[config.mk]
export PLATFORM = asap7
export DESIGN_NAME = fetch_pc_unit
export DESIGN_NICKNAME = d
export VERILOG_FILES = /design/src/rtl/fetch_pc_unit.sv
export SDC_FILE = /design/constraint.sdc
export NUM_CORES = 1
export LEC_CHECK = 0
export ABC_AREA = 1
export BUFFER_PORTS_ARGS = -buffer_cell BUFx2_ASAP7_75t_R
export CAP_MARGIN = 20
export CORE_ASPECT_RATIO = 1.4
export CORE_MARGIN = 1
export CORE_UTILIZATION = 61
export CORNER = TC
export DETAILED_ROUTE_END_ITERATION = 7
export GPL_ROUTABILITY_DRIVEN = 0
export PLACE_DENSITY = 0.88
export SLEW_MARGIN = 20
export SYNTH_ARGS = -nofsm -noshare
export SYNTH_HDL_FRONTEND = slang
export SYNTH_SLANG_ARGS = --single-unit
[constraint.sdc]
# times in ps, capacitances in fF
create_clock -name clk -period 760 [get_ports clk]
set_clock_uncertainty 20 [all_clocks]
set_input_delay 152 -clock clk [delete_from_list [all_inputs] [get_ports clk]]
set_output_delay 152 -clock clk [all_outputs]
set_load 0.5 [all_outputs]
[src/rtl/fetch_pc_unit.sv]
`default_nettype none
// ============================================================================
// Module   : fetch_pc_unit
// Purpose  : Fetch-stage program counter and IF/ID pipeline register for the
//            pipelined RV32I core. Drives a request/acknowledge handshake to
//            instruction memory, parks a fetched word while decode is stalled,
//            and discards an in-flight fetch killed by an execute-stage
//            redirect.
//
// Parameters
//   DATA_WIDTH  : PC / instruction width.
//   RESET_PC    : PCF value after reset (word-aligned).
//
// Ports
//   clk, rst      : clock (rising edge), synchronous active-high reset
//   PCN           : next PC from the PC-source mux
//   PCSrcE1bit    : execute-stage redirect; PCN holds the target
//   StallF        : hold PCF and IF/ID
//   FlushD        : invalidate IF/ID
//   imem_req      : fetch request (registered)
//   imem_addr     : fetch address, always equal to PCF
//   imem_ack      : instruction data valid this cycle (may be combinational)
//   imem_rdata    : instruction word
//   PCF, PCPlus4F : current fetch PC and PCF+4 (combinational, wraps)
//   InstrD, PCD, PCPlus4D, ValidD : IF/ID register contents
//   misaligned_o  : one-cycle pulse when a misaligned PCN was force-aligned
//                   (port exists only when PC_MISALIGN_CHECK_EN is defined)
//
// Build option
//   PC_MISALIGN_CHECK_EN : when defined, every PCF load clears PCN[1:0] and
//                          pulses misaligned_o if those bits were non-zero.
//
// Revision : 1.0 - initial release
// ============================================================================
module fetch_pc_unit #(
    parameter int                    DATA_WIDTH = 32,
    parameter logic [DATA_WIDTH-1:0] RESET_PC   = {DATA_WIDTH{1'b0}}
) (
    input  logic                  clk,
    input  logic                  rst,
    input  logic [DATA_WIDTH-1:0] PCN,
    input  logic                  PCSrcE1bit,
    input  logic                  StallF,
    input  logic                  FlushD,
    output logic                  imem_req,
    output logic [DATA_WIDTH-1:0] imem_addr,
    input  logic                  imem_ack,
    input  logic [DATA_WIDTH-1:0] imem_rdata,
    output logic [DATA_WIDTH-1:0] PCF,
    output logic [DATA_WIDTH-1:0] PCPlus4F,
    output logic [DATA_WIDTH-1:0] InstrD,
    output logic [DATA_WIDTH-1:0] PCD,
    output logic [DATA_WIDTH-1:0] PCPlus4D,
    output logic                  ValidD
`ifdef PC_MISALIGN_CHECK_EN
    ,
    output logic                  misaligned_o
`endif
);

    // ------------------------------------------------------------------------
    // Constants
    // ------------------------------------------------------------------------
    localparam logic [DATA_WIDTH-1:0] c_NOP     = DATA_WIDTH'(32'h0000_0013);
    localparam logic [DATA_WIDTH-1:0] c_PC_STEP = DATA_WIDTH'(4);

    // Fetch handshake states
    localparam logic [1:0] c_ST_IDLE = 2'd0;  // one cycle after reset, no request
    localparam logic [1:0] c_ST_REQ  = 2'd1;  // request asserted at PCF
    localparam logic [1:0] c_ST_HELD = 2'd2;  // word parked while decode stalls
    localparam logic [1:0] c_ST_DROP = 2'd3;  // waiting for the ack of a killed fetch

    // ------------------------------------------------------------------------
    // Registers
    // ------------------------------------------------------------------------
    logic [1:0]            r_state;
    logic                  r_req;
    logic [DATA_WIDTH-1:0] r_pcf;

    logic [DATA_WIDTH-1:0] r_instr_d;
    logic [DATA_WIDTH-1:0] r_pc_d;
    logic [DATA_WIDTH-1:0] r_pcp4_d;
    logic                  r_valid_d;

    logic                  r_buf_valid;
    logic [DATA_WIDTH-1:0] r_buf_instr;
    logic [DATA_WIDTH-1:0] r_buf_pc;

    // ------------------------------------------------------------------------
    // Combinational control
    // ------------------------------------------------------------------------
    logic                  w_in_req;
    logic                  w_in_held;
    logic                  w_fetch_accept;
    logic                  w_fetch_hold;
    logic                  w_release;
    logic                  w_pc_load;
    logic [DATA_WIDTH-1:0] w_pcn_eff;
    logic [1:0]            w_state_nxt;

    assign w_in_req  = (r_state == c_ST_REQ);
    assign w_in_held = (r_state == c_ST_HELD);

    // A redirect overrides everything: any ack arriving with it is stale.
    assign w_fetch_accept = w_in_req  &  imem_ack & ~StallF & ~PCSrcE1bit;
    assign w_fetch_hold   = w_in_req  &  imem_ack &  StallF & ~PCSrcE1bit;
    assign w_release      = w_in_held &  r_buf_valid & ~StallF & ~PCSrcE1bit;

    // PCF advances whenever a fetched word leaves the fetch stage, or on a
    // redirect. An accept that coincides with FlushD still advances PCF.
    assign w_pc_load = PCSrcE1bit | w_fetch_accept | w_release;

`ifdef PC_MISALIGN_CHECK_EN
    assign w_pcn_eff = {PCN[DATA_WIDTH-1:2], 2'b00};
`else
    assign w_pcn_eff = PCN;
`endif

    // ------------------------------------------------------------------------
    // Next-state logic
    // ------------------------------------------------------------------------
    always_comb begin
        w_state_nxt = r_state;
        case (r_state)
            c_ST_IDLE: begin
                // Any ack seen here belongs to a pre-reset request: ignored.
                w_state_nxt = c_ST_REQ;
            end
            c_ST_REQ: begin
                if (PCSrcE1bit) begin
                    // Without an ack the memory still owes us a response that
                    // must be swallowed before fetching at the target.
                    w_state_nxt = imem_ack ? c_ST_REQ : c_ST_DROP;
                end else if (imem_ack && StallF) begin
                    w_state_nxt = c_ST_HELD;
                end else begin
                    w_state_nxt = c_ST_REQ;
                end
            end
            c_ST_HELD: begin
                if (PCSrcE1bit || !StallF) begin
                    w_state_nxt = c_ST_REQ;
                end
            end
            c_ST_DROP: begin
                // A further redirect while dropping only changes PCF; the
                // killed request is still outstanding until its ack.
                if (imem_ack) begin
                    w_state_nxt = c_ST_REQ;
                end
            end
            default: begin
                w_state_nxt = c_ST_IDLE;
            end
        endcase
    end

    // ------------------------------------------------------------------------
    // State, request and program counter
    // ------------------------------------------------------------------------
    always_ff @(posedge clk) begin
        if (rst) begin
            r_state <= c_ST_IDLE;
            r_req   <= 1'b0;
            r_pcf   <= RESET_PC;
        end else begin
            r_state <= w_state_nxt;
            // Request is a registered decode of the next state, so imem_addr
            // (PCF) and imem_req change on the same edge.
            r_req   <= (w_state_nxt == c_ST_REQ);
            if (w_pc_load) begin
                r_pcf <= w_pcn_eff;
            end
        end
    end

    // ------------------------------------------------------------------------
    // Holding buffer: captures an acked word while decode is stalled
    // ------------------------------------------------------------------------
    always_ff @(posedge clk) begin
        if (rst) begin
            r_buf_valid <= 1'b0;
            r_buf_instr <= {DATA_WIDTH{1'b0}};
            r_buf_pc    <= {DATA_WIDTH{1'b0}};
        end else if (PCSrcE1bit) begin
            r_buf_valid <= 1'b0;
        end else if (w_fetch_hold) begin
            r_buf_valid <= 1'b1;
            r_buf_instr <= imem_rdata;
            r_buf_pc    <= r_pcf;
        end else if (w_release) begin
            r_buf_valid <= 1'b0;
        end
    end

    // ------------------------------------------------------------------------
    // IF/ID pipeline register
    // ------------------------------------------------------------------------
    always_ff @(posedge clk) begin
        if (rst) begin
            r_instr_d <= c_NOP;
            r_pc_d    <= {DATA_WIDTH{1'b0}};
            r_pcp4_d  <= {DATA_WIDTH{1'b0}};
            r_valid_d <= 1'b0;
        end else if (PCSrcE1bit || FlushD) begin
            // Squash: PCD/PCPlus4D are meaningless with ValidD=0 and are held.
            r_instr_d <= c_NOP;
            r_valid_d <= 1'b0;
        end else if (w_fetch_accept) begin
            r_instr_d <= imem_rdata;
            r_pc_d    <= r_pcf;
            r_pcp4_d  <= r_pcf + c_PC_STEP;
            r_valid_d <= 1'b1;
        end else if (w_release) begin
            r_instr_d <= r_buf_instr;
            r_pc_d    <= r_buf_pc;
            r_pcp4_d  <= r_buf_pc + c_PC_STEP;
            r_valid_d <= 1'b1;
        end else if (!StallF) begin
            // Decode consumed its instruction and nothing new arrived.
            r_valid_d <= 1'b0;
        end
    end

    // ------------------------------------------------------------------------
    // Misalignment pulse
    // ------------------------------------------------------------------------
`ifdef PC_MISALIGN_CHECK_EN
    logic r_misaligned;

    always_ff @(posedge clk) begin
        if (rst) begin
            r_misaligned <= 1'b0;
        end else begin
            r_misaligned <= w_pc_load && (PCN[1:0] != 2'b00);
        end
    end

    assign misaligned_o = r_misaligned;
`endif

    // ------------------------------------------------------------------------
    // Outputs
    // ------------------------------------------------------------------------
    assign imem_req  = r_req;
    assign imem_addr = r_pcf;
    assign PCF       = r_pcf;
    assign PCPlus4F  = r_pcf + c_PC_STEP;
    assign InstrD    = r_instr_d;
    assign PCD       = r_pc_d;
    assign PCPlus4D  = r_pcp4_d;
    assign ValidD    = r_valid_d;

endmodule
`default_nettype wire

==> summary.md, run 1 <==
| Metric | Value |
|---|---|
| Status | `completed` |
| CORE AREA | `263 um^2` |
| DRC | `0` |
| Diodes inserted | `0` |
| CTS root buf | `BUFx4` |
| Min-Delay Path Class | `flop to flop` |
| Critical path buffers and inverters | `2` |
| Max-cap violations | `0` |
| Area grow syn2layout | `14.0%` |
| P_int | `0.521 mW` |
| YS warnings | `1` |
| CP startpoint | `PCF[2]$_SDFFE_PP0P_` |
| CTS clk-pin slew, worst paths | `18 ps` |
| Type of origin of the critical path | `flop` |
| CTS resizes | `0` |
| Worst setup margin | `166 ps` |
| Final Instance Area | `184 um^2` |
| Deepest clock path buffer count | `2` |
| Initial DRT Pass Iterations | `4` |
| Max-slew violations | `0` |
| Crit-path max cell delay | `73 ps` |
| Combinational cell fraction of total power | `12.5%` |
| Syn nets | `1470` |
| Vias in the first global route | `11434` |
| CP endpoint kind | `output port` |
| Share of cells above drive strength 1 | `43.1%` |
| H-tree levels | `4` |
| Maximum vdd ir drop | `2.40 mV` |
| Crit Reg-Reg Endpoint | `InstrD[0]$_SDFFE_PP1P_` |
| WP depth | `9` |
| CP required | `588 ps` |
| Pin count of the biggest net entering global routing | `128` |
| Die height | `21.3 um` |
| Drt wl/cell | `2.22 um` |
| Total wire length | `3840 um` |
| Hold Fails Final Rpt | `0` |
| Vias per cell | `7.13` |
| Switch Pwr | `0.171 mW` |
| CTS tree | `done` |
| Dpl ws | `159 ps` |
| Initial Utilization | `61.5%` |
| Width of the die | `15.8 um` |
| Worst Tran Pin Value | `217 ps` |
| CTS Buf Count | `17` |
| CTS sink cnt | `195` |
| Standard-cell row count | `71` |
| Io pins | `264` |
| Area of the multi-input gates | `85.6 um^2` |
| Critical path class | `flop to output port` |
| First-pass GRT wire length | `5880 um` |
| Top cell family by delay on the critical path | `simple AND/OR/NAND/NOR gates` |
| Post-synthesis async set-or-reset flop share | `0%` |
| # fillers | `1380` |
| Nets@finish | `1643` |
| DRT iter0 DRCs | `163` |
| Netlist cell types | `28` |
| Die ar. | `335 um^2` |
| Switching Fraction | `24.7%` |
| Total gr overflow | `0` |
| Unrepaired setup endpoints after global routing | `false` |
| Slew headroom | `32.1%` |
| Reg2Reg Launch Point | `r_state[0]$_SDFF_PP0_` |
| Gr usage total | `13.7%` |
| CP max FO | `7` |
| Arrival time at the worst endpoint | `422 ps` |
| Final setup vio count | `0` |
| Clock power frac | `40.4%` |
| Routed Antenna Nets | `0` |
| Seq pwr share | `47.1%` |
| CTS Hold Bufs | `0` |
| Post-layout min period | `594 ps` |
| Synth Cell Area | `162 um^2` |
| Number of setup buffers added after CTS | `0` |
| Via count | `12313` |
| Yosys reg bits | `195` |
| Sequential share of the synthesized area | `35.2%` |
| Worst skew pair latency | `89 ps` |
| Worst-path cell chain | `NOR2x1 -> NAND2x1 -> NOR2x2 -> NAND2x1 -> NOR2x1 -> INVx1 -> OAI21x1 -> AND2x2 -> BUFx2` |
| Placed cell areas | `177 um^2` |
| Syn_area_per_cell | `0.115 um^2` |
| Hpwl dp | `2790 um` |
| Register area | `56.9 um^2` |
| Setup slack, reg-to-reg | `279 ps` |
| Leak | `184 nW` |
| Pwr dens | `3760 nW/um^2` |
| Fin crit share | `78.2%` |
| Worst Setup EP | `PCPlus4F[30]` |
| Slowest stage cell, crit path | `DFFHQNx1` |
| Fmax achieved | `1680 MHz` |
| Ys flop type | `DFFHQNx1` |
| Setup TNS | `0 ps` |
| Cells after synthesis | `1400` |
| Port Buffers | `263` |
| Worst Reg-to-Reg Cells | `7` |
## how the worst min path moves through the flow
stage                              from  depth (start not counted)  slack (ps)                        to
3_5_place_dp   PCPlus4D[4]$_SDFFE_PP0P_                          1          35  PCPlus4D[4]$_SDFFE_PP0P_
6_report       PCPlus4D[4]$_SDFFE_PP0P_                          1          35  PCPlus4D[4]$_SDFFE_PP0P_
4_1_cts        PCPlus4D[4]$_SDFFE_PP0P_                          1          35  PCPlus4D[4]$_SDFFE_PP0P_
5_1_grt        PCPlus4D[4]$_SDFFE_PP0P_                          1          37  PCPlus4D[4]$_SDFFE_PP0P_
3_3_place_gp   PCPlus4D[4]$_SDFFE_PP0P_                          1          33  PCPlus4D[4]$_SDFFE_PP0P_
2_1_floorplan  PCPlus4D[4]$_SDFFE_PP0P_                          1          31  PCPlus4D[4]$_SDFFE_PP0P_
## power by group through the flow
stage / logic (mW) / clock network [mW] / registers, mW
6_report: 0.0865 / 0.279 / 0.326
5_1_grt: 0.0903 / 0.288 / 0.326
4_1_cts: 0.0857 / 0.279 / 0.326
3_5_place_dp: 0.0852 / 0 / 0.337
3_3_place_gp: 0.0845 / 0 / 0.337
2_1_floorplan: 0.0652 / 0 / 0.333
## cell families after synthesis
family / Yosys count / synth area share [%]
AOI/OAI and AO/OA: 463 / 29.9
xor gates and xnor gates: 17 / 1.69
buffers and inverters: 348 / 11.8
DFF: 195 / 35.2
and+or+nand+nor: 377 / 21.4
## synthesized netlist by cell type (3+ instances only)
master | count | share of area (%)
BUFx3 | 10 | 0.54
NOR3x1 | 7 | 0.69
INVx2 | 3 | 0.11
AND2x2 | 40 | 2.2
OA211x2 | 34 | 2.5
XOR2x2 | 17 | 1.7
OR4x1 | 5 | 0.32
AND4x1 | 3 | 0.19
AO221x1 | 3 | 0.27
INVx1 | 224 | 6.1
DFFHQNx1 | 195 | 35
AOI21x1 | 58 | 4.2
OR2x2 | 5 | 0.27
NAND3x1 | 8 | 0.79
NAND2x1 | 133 | 7.2
OA21x2 | 269 | 17
BUFx2 | 108 | 4.9
OAI21x1 | 27 | 1.9
OR3x1 | 9 | 0.49
AND3x1 | 27 | 1.5
AO21x1 | 69 | 3.7
NOR2x1 | 134 | 7.3
NAND2x2 | 4 | 0.36
## worst reg2reg max path: stages (launching register included)
cell      delay, ps
DFFHQNx1         61
INVx1            12
AND3x1           27
NAND2x2          80
INVx2           123
BUFx3            77
OA21x2           43
AO221x1          29
## per-stage QoR
step	power [mW]	hold slack [ps]	utilization, %	cells
6_report	0.691	34.7	70.0	1728
5_1_grt	0.704	37.0	70.0	1728
4_1_cts	0.691	34.6	69.6	1724
3_5_place_dp	0.422	34.7	67.2	1692
3_3_place_gp	0.421	33.5	67.2	1692
2_1_floorplan	0.399	31.4	-	1400
## layout make-up
type | instances | share of cell area [%]
Multi-Input combinational cell | 857 | 46.5
Sequential cell | 195 | 30.9
Timing Repair Buffer | 274 | 11.5
Inverter | 228 | 5.48
Clock buffer | 27 | 3.15
Tap cell | 142 | 2.25
Clock inverter | 5 | 0.269
## layer usage
layer / routed length, um / vias to the layer above / global-route usage [%]
M2: 1230 / 6512 / 28.0
M5: 176 / 0 / 4.51
M4: 409 / 168 / 3.89
M3: 2020 / 850 / 30.0
M1: - / 4783 / -
M6: 0 / 0 / 0
M7: 0 / - / 0
## flip-flops by register name, indices dropped and copies added, names as in the netlist
register	count
InstrD	32
PCD	32
PCF	32
r_buf_instr	32
r_buf_pc	32
PCPlus4D	30
r_state	2
ValidD	1
imem_req	1
r_buf_valid	1
## placed cells by master, fill, tap and decap left out, types with 5 or more instances in the layout
| cell type | count |
|---|---|
| AND2x2 | 40 |
| OR2x2 | 5 |
| NOR2x1 | 134 |
| NAND2x1 | 133 |
| DFFHQNx1 | 195 |
| XOR2x2 | 17 |
| AO21x1 | 69 |
| OA21x2 | 269 |
| BUFx3 | 5 |
| OR4x1 | 5 |
| NAND3x1 | 8 |
| OAI21x1 | 27 |
| OR3x1 | 9 |
| BUFx10 | 20 |
| BUFx2 | 264 |
| OA211x2 | 34 |
| NOR3x1 | 7 |
| AOI21x1 | 58 |
| AND3x1 | 27 |
| INVx1 | 222 |
No activity file was read; power rests on OpenSTA's default activity.
==> run 2: changes to the inputs <==
- CORE_UTILIZATION: 61 -> 56
- PLACE_DENSITY: 0.88 -> 0.82
- clock period: 760 -> 600 ps (I/O delays scaled with it)
==> summary.md, run 2 (same netlist as run 1, synthesis figures left out) <==
| Metric | Value |
|---|---|
| Min-Delay Path Class | `primary input to flop (was flop to flop)` |
| Worst Reg-to-Reg Cells | `9 (was 7)` |
| WL M4 | `447 um (was 409 um)` |
| Placed cell areas | `178 um^2 (was 177 um^2)` |
| Gr usage total | `13.1% (was 13.7%)` |
| CTS clk-pin slew, worst paths | `20 ps (was 18 ps)` |
| Critical path class | `flop to output port (unchanged)` |
| Setup slack, reg-to-reg | `143 ps (was 279 ps)` |
| CTS root buf | `BUFx4 (unchanged)` |
| Fin crit share | `94.6%` |
| Crit Reg-Reg Endpoint | `PCPlus4D[15]$_SDFFE_PP0P_ (was InstrD[0]$_SDFFE_PP1P_)` |
| Worst setup margin | `32.4 ps (was 166 ps)` |
| CTS Buf Count | `17 (unchanged)` |
| Worst Tran Pin Value | `252 ps (was 217 ps)` |
| Diodes inserted | `0 (unchanged)` |
| Arrival time at the worst endpoint | `428 ps (was 422 ps)` |
| Slew headroom | `21.4% (was 32.1%)` |
| Reg2Reg Launch Point | `r_state[0]$_SDFF_PP0_ (unchanged)` |
| Dpl ws | `106 ps (was 159 ps)` |
| Total wire length | `3910 um (was 3840 um)` |
| Final Instance Area | `184 um^2 (about the same)` |
| # fillers | `1571 (was 1380)` |
| DRT iter0 DRCs | `186 (was 163)` |
| CP startpoint | `PCF[2]$_SDFFE_PP0P_ (unchanged)` |
| Total gr overflow | `0 (unchanged)` |
| Routed Antenna Nets | `0 (unchanged)` |
| M3 WL post-DR | `2010 um (was 2020 um)` |
| Status | `completed (unchanged)` |
| Final Hold Slack | `33.0 ps (was 34.7 ps)` |
| Seq pwr share | `50.1% (was 47.1%)` |
| Switching Fraction | `28.7% (was 24.7%)` |
| H-tree levels | `4 (unchanged)` |
| Vias per cell | `7.06 (was 7.13)` |
| DR top layer | `M5 (unchanged)` |
| Number of setup buffers added after CTS | `0 (unchanged)` |
| Deepest clock path buffer count | `2 (unchanged)` |
| Vias in the first global route | `11509 (was 11434)` |
| Die ar. | `361 um^2 (was 335 um^2)` |
| Setup TNS | `0 ps (unchanged)` |
| Drt wl/cell | `2.25 um (was 2.22 um)` |
| CTS resizes | `0 (unchanged)` |
| Most common cell after layout, fill and taps aside | `OA21x2 (unchanged)` |
| Worst skew pair latency | `94 ps (was 89 ps)` |
| Fmax achieved | `1760 MHz` |
| Width of the die | `16.4 um (was 15.8 um)` |
| Max-slew violations | `0 (unchanged)` |
| Most frequent cells in the layout | `269 x OA21x2, 263 x BUFx2, 222 x INVx1, 195 x DFFHQNx1, 134 x NOR2x1 (was 269 x OA21x2, 264 x BUFx2, 222 x INVx1, 195 x DFFHQNx1, 134 x NOR2x1)` |
| P_int | `0.586 mW (was 0.521 mW)` |
| Initial DRT Pass Iterations | `4 (unchanged)` |
| Design Power | `0.823 mW (was 0.691 mW)` |
| Clock power frac | `36.7% (was 40.4%)` |
| Unrepaired setup endpoints after global routing | `false (unchanged)` |
| CP required | `460 ps (was 588 ps)` |
| DRC | `0 (unchanged)` |
| CTS Hold Bufs | `0 (unchanged)` |
| Type of origin of the critical path | `flop (unchanged)` |
| Hold Fails Final Rpt | `0 (unchanged)` |
| Hpwl dp | `2890 um (was 2790 um)` |
| Via count | `12277 (was 12313)` |
| Pwr dens | `4480 nW/um^2 (was 3760 nW/um^2)` |
| Maximum vdd ir drop | `1.67 mV (was 2.40 mV)` |
| CORE AREA | `286 um^2 (was 263 um^2)` |
| Area grow syn2layout | `13.7% (was 14.0%)` |
| Combinational cell fraction of total power | `13.2% (was 12.5%)` |
| Port Buffers | `263 (unchanged)` |
| Final setup vio count | `0 (unchanged)` |
| Leak | `180 nW (was 184 nW)` |
| Initial Utilization | `56.5% (was 61.5%)` |
| Standard-cell row count | `74 (was 71)` |
| Io pins | `264 (unchanged)` |
| CTS sink cnt | `195 (unchanged)` |
| Share of cells above drive strength 1 | `43.2% (was 43.1%)` |
| Switch Pwr | `0.236 mW (was 0.171 mW)` |
| Nets@finish | `1647 (was 1643)` |
| CP endpoint kind | `output port (unchanged)` |
| Post-layout min period | `568 ps` |
| CP max FO | `7 (unchanged)` |
| Max-cap violations | `0 (unchanged)` |
| Pin count of the biggest net entering global routing | `89 (was 128)` |
| First-pass GRT wire length | `5960 um (was 5880 um)` |
| CTS tree | `done (unchanged)` |
| Worst Setup EP | `PCPlus4F[29] (was PCPlus4F[30])` |
| Wire length on M2 | `1270 um (was 1230 um)` |
| Die height | `22.1 um (was 21.3 um)` |
run 2: worst min path at each step:
stage | start | to | cells past startpoint
after floorplan | PCPlus4D[4]$_SDFFE_PP0P_ | PCPlus4D[4]$_SDFFE_PP0P_ | 1
after global placement | PCPlus4D[4]$_SDFFE_PP0P_ | PCPlus4D[4]$_SDFFE_PP0P_ | 1
after detailed placement | PCPlus4D[4]$_SDFFE_PP0P_ | PCPlus4D[4]$_SDFFE_PP0P_ | 1
after CTS | imem_rdata[27] | r_buf_instr[27]$_SDFFE_PP0P_ | 2
after global routing | imem_rdata[6] | r_buf_instr[6]$_SDFFE_PP0P_ | 2
final | imem_rdata[7] | r_buf_instr[7]$_SDFFE_PP0P_ | 2
run 2: power by group through the flow:
stage	Sequential, mW	Clock (mW)	Combinational, mW
final	0.412	0.302	0.109
after global routing	0.412	0.315	0.114
after CTS	0.412	0.303	0.109
after detailed placement	0.427	0	0.109
after global placement	0.427	0	0.108
after floorplan	0.422	0	0.0826
run 2: metal layers:
| metal | global-route usage [%] | vias up |
|---|---|---|
| M1 | - | 4791 |
| M2 | 26.8 | 6490 |
| M3 | 28.2 | 823 |
| M4 | 4.28 | 173 |
| M5 | 4.18 | 0 |
| M6 | 0 | 0 |
| M7 | 0 | - |
run 2: cell type report:
cell class                 count  area, um^2  area share (%)
multi-input combinational    857        85.6            46.6
sequential                   195        56.9            31.0
timing repair buffer         278        20.7            11.2
inverter                     228        10.1            5.49
tap                          148        4.32            2.35
clock buffer                  17        3.37            1.83
clock inverter                15        2.76            1.50
run 2: critical path: stages, from the launching register on:
cell and delay [ps]:
DFFHQNx1 74, NOR2x1 28, NAND2x1 35, NOR2x2 34
NAND2x1 27, NOR2x1 28, INVx1 34, OR2x2 32
AND2x2 22, BUFx2 17
run 2: per-stage QoR:
stage	cells	util (%)
after floorplan	1400	-
after global placement	1706	62.1
after detailed placement	1706	62.1
after CTS	1738	64.2
after global routing	1738	64.2
final	1738	64.2
==> run 3: changes to the inputs <==
- ABC_AREA: 1 -> unset
- CORE_UTILIZATION: 56 -> 55
==> summary.md, run 3 <==
| Metric | Value |
|---|---|
| Synth Cell Area | `145 um^2 (was 162 um^2)` |
| Hold Fails Final Rpt | `0 (unchanged)` |
| Netlist cell types | `29 (was 28)` |
| CTS sink cnt | `195 (unchanged)` |
| First-pass GRT wire length | `5250 um (was 5960 um)` |
| CP endpoint kind | `output port (unchanged)` |
| Final Instance Area | `166 um^2 (was 184 um^2)` |
| Port Buffers | `263 (unchanged)` |
| Number of setup buffers added after CTS | `0 (unchanged)` |
| Total wire length | `3410 um (was 3910 um)` |
| Standard-cell row count | `70 (was 74)` |
| Nets@finish | `1358 (was 1647)` |
| DRT iter0 DRCs | `335 (was 186)` |
| Most frequent cells in the layout | `265 x BUFx2, 195 x DFFHQNx1, 186 x OA211x2, 140 x INVx1, 118 x NAND2x1 (was 269 x OA21x2, 263 x BUFx2, 222 x INVx1, 195 x DFFHQNx1, 134 x NOR2x1)` |
| CTS clk-pin slew, worst paths | `18 ps (was 20 ps)` |
| CP required | `460 ps (about the same)` |
| Ys flop type | `DFFHQNx1 (unchanged)` |
| Worst Setup EP | `PCPlus4F[28] (was PCPlus4F[29])` |
| Routed Antenna Nets | `0 (unchanged)` |
| Setup TNS | `0 ps (unchanged)` |
| Commonest cells in the synthesized netlist | `195 x DFFHQNx1, 186 x OA211x2, 141 x INVx1 (was 269 x OA21x2, 224 x INVx1, 195 x DFFHQNx1)` |
| Fin crit share | `98.5% (was 94.6%)` |
| Via count | `11180 (was 12277)` |
| CP startpoint | `PCF[2]$_SDFFE_PP0P_ (unchanged)` |
| Deepest clock path buffer count | `2 (unchanged)` |
| DR top layer | `M5 (unchanged)` |
| Max-cap violations | `0 (unchanged)` |
| Syn nets | `1185 (was 1470)` |
| Cells after synthesis | `1115 (was 1400)` |
| DRC | `0 (unchanged)` |
| Leak | `156 nW (was 180 nW)` |
| Setup slack, reg-to-reg | `173 ps (was 143 ps)` |
| CP max FO | `7 (unchanged)` |
| Worst skew pair latency | `87 ps (was 94 ps)` |
| WL M4 | `350 um (was 447 um)` |
| # fillers | `1314 (was 1571)` |
| Gr usage total | `12.1% (was 13.1%)` |
| Post-layout min period | `591 ps (was 568 ps)` |
| CTS root buf | `BUFx4 (unchanged)` |
| Drt wl/cell | `2.37 um (was 2.25 um)` |
| Diodes inserted | `0 (unchanged)` |
| Most common cell in the netlist | `DFFHQNx1 (was OA21x2)` |
| Initial Utilization | `56.2% (was 56.5%)` |
| CORE AREA | `258 um^2 (was 286 um^2)` |
| Worst setup margin | `9.09 ps (was 32.4 ps)` |
| Pin count of the biggest net entering global routing | `98 (was 89)` |
| Vias per cell | `7.76 (was 7.06)` |
| CTS tree | `done (unchanged)` |
| Sequential share of the synthesized area | `39.2% (was 35.2%)` |
| Io pins | `264 (unchanged)` |
| Die ar. | `334 um^2 (was 361 um^2)` |
| Share of cells above drive strength 1 | `45.4% (was 43.2%)` |
| CTS Buf Count | `17 (unchanged)` |
| Synth top area cells | `DFFHQNx1 39%, OA211x2 15%, AOI211x1 7.8%, NAND2x1 7.1%, BUFx2 6.4% (was DFFHQNx1 35%, OA21x2 17%, NOR2x1 7.3%, NAND2x1 7.2%, INVx1 6.1%)` |
| Yosys reg bits | `195 (unchanged)` |
| Post-layout util | `64.3% (was 64.2%)` |
| Dpl ws | `97.5 ps (was 106 ps)` |
| Vias in the first global route | `10436 (was 11509)` |
| H-tree levels | `4 (unchanged)` |
| Design Power | `0.828 mW (was 0.823 mW)` |
| Min-Delay Path Class | `flop to flop (was primary input to flop)` |
| Wire length on M2 | `1150 um (was 1270 um)` |
| Slew headroom | `34.5% (was 21.4%)` |
| Reg2Reg Launch Point | `r_buf_pc[4]$_SDFFE_PP0P_ (was r_state[0]$_SDFF_PP0_)` |
| Unrepaired setup endpoints after global routing | `false (unchanged)` |
| Placed cell areas | `161 um^2 (was 178 um^2)` |
| Maximum vdd ir drop | `2.35 mV (was 1.67 mV)` |
| Die height | `21.2 um (was 22.1 um)` |
| Yosys top cell area share | `39.2% (was 35.2%)` |
| Syn_area_per_cell | `0.130 um^2 (was 0.115 um^2)` |
| Pwr dens | `4980 nW/um^2 (was 4480 nW/um^2)` |
| Final setup vio count | `0 (unchanged)` |
| Width of the die | `15.7 um (was 16.4 um)` |
| Initial DRT Pass Iterations | `4 (unchanged)` |
| M3 WL post-DR | `1750 um (was 2010 um)` |
| Area grow syn2layout | `14.5% (was 13.7%)` |
| YS warnings | `1 (unchanged)` |
| Crit Reg-Reg Endpoint | `PCPlus4D[22]$_SDFFE_PP0P_ (was PCPlus4D[15]$_SDFFE_PP0P_)` |
| Total gr overflow | `0 (unchanged)` |
| Worst Reg-to-Reg Cells | `6 (was 9)` |
| Arrival time at the worst endpoint | `451 ps (was 428 ps)` |
| Critical path class | `flop to output port (unchanged)` |
| Hpwl dp | `2360 um (was 2890 um)` |
| Status | `completed (unchanged)` |
| Leading area contributor after synthesis | `DFFHQNx1 (unchanged)` |
| Worst Tran Pin Value | `209 ps (was 252 ps)` |
| Fmax achieved | `1690 MHz (was 1760 MHz)` |
| Type of origin of the critical path | `flop (unchanged)` |
| Max-slew violations | `0 (unchanged)` |
| Post-synthesis async set-or-reset flop share | `0% (unchanged)` |
| Most common cell after layout, fill and taps aside | `BUFx2 (was OA21x2)` |
==> run 3: worst max-delay path: stages (launching register included) <==
cell	delay (ps)
DFFHQNx1	70
OR5x1	67
OR4x2	68
BUFx3	34
OR3x1	41
OR2x2	32
XNOR2x2	31
BUFx2	18
==> run 3: timing repair <==
item                       CTS  global route
resized for setup            0             2
hold buffers                 0             0
setup endpoints to repair    0             2
==> run 3: power breakdown <==
| group | internal (mW) | switching, mW | total (mW) | leakage (nW) |
|---|---|---|---|---|
| Combinational | 0.0535 | 0.0504 | 0.104 | 105 |
| Sequential | 0.401 | 0.0139 | 0.415 | 43.1 |
| Clock | 0.164 | 0.145 | 0.309 | 7.69 |
| Total | 0.618 | 0.210 | 0.828 | 156 |
==> run 3: logic make-up (layout without fill, tap and decap cells) <==
logic type	count (synthesis)	count (layout)	share of synthesized area, %
buf+inv	270	456	10.8
compound gates	341	341	29.3
simple gates	276	276	17.0
xor+xnor	33	33	3.67
flops	195	195	39.2
==> run 3: worst min-delay path by stage <==
| stage | start | endpoint | slack [ps] | cells after the start |
|---|---|---|---|---|
| detailed placement | PCD[15]$_SDFFE_PP0P_ | PCD[15]$_SDFFE_PP0P_ | 38 | 1 |
| floorplan | PCPlus4D[4]$_SDFFE_PP0P_ | PCPlus4D[4]$_SDFFE_PP0P_ | 36 | 1 |
| global placement | InstrD[11]$_SDFFE_PP0P_ | InstrD[11]$_SDFFE_PP0P_ | 38 | 1 |
| global route | PCN[18] | PCF[18]$_SDFFE_PP0P_ | 36 | 2 |
| finish | InstrD[10]$_SDFFE_PP0P_ | InstrD[10]$_SDFFE_PP0P_ | 38 | 1 |
| CTS | InstrD[10]$_SDFFE_PP0P_ | InstrD[10]$_SDFFE_PP0P_ | 39 | 1 |
==> run 3: area by class of cell <==
| type | count | area (um^2) | area share, % |
|---|---|---|---|
| clock buffer | 24 | 4.59 | 2.77 |
| sequential | 195 | 56.9 | 34.2 |
| clock inverter | 8 | 0.758 | 0.457 |
| tap | 140 | 4.08 | 2.46 |
| timing repair buffer | 283 | 21.0 | 12.6 |
| inverter | 141 | 6.20 | 3.73 |
| multi-input combinational | 650 | 72.6 | 43.7 |
==> run 3: per-stage QoR <==
step                      hold slack (ps)  cells
final                                37.7   1441
after global routing                 36.3   1441
after CTS                            38.6   1441
after detailed placement             37.7   1409
after global placement               38.1   1409
after floorplan                      36.4   1115
==> run 3: metal layers <==
metal / up-vias / track usage (%)
M4: 179 / 3.50
M1: 4184 / -
M3: 802 / 26.0
M6: 0 / 0
M5: 0 / 4.18
M7: - / 0
M2: 6015 / 25.2
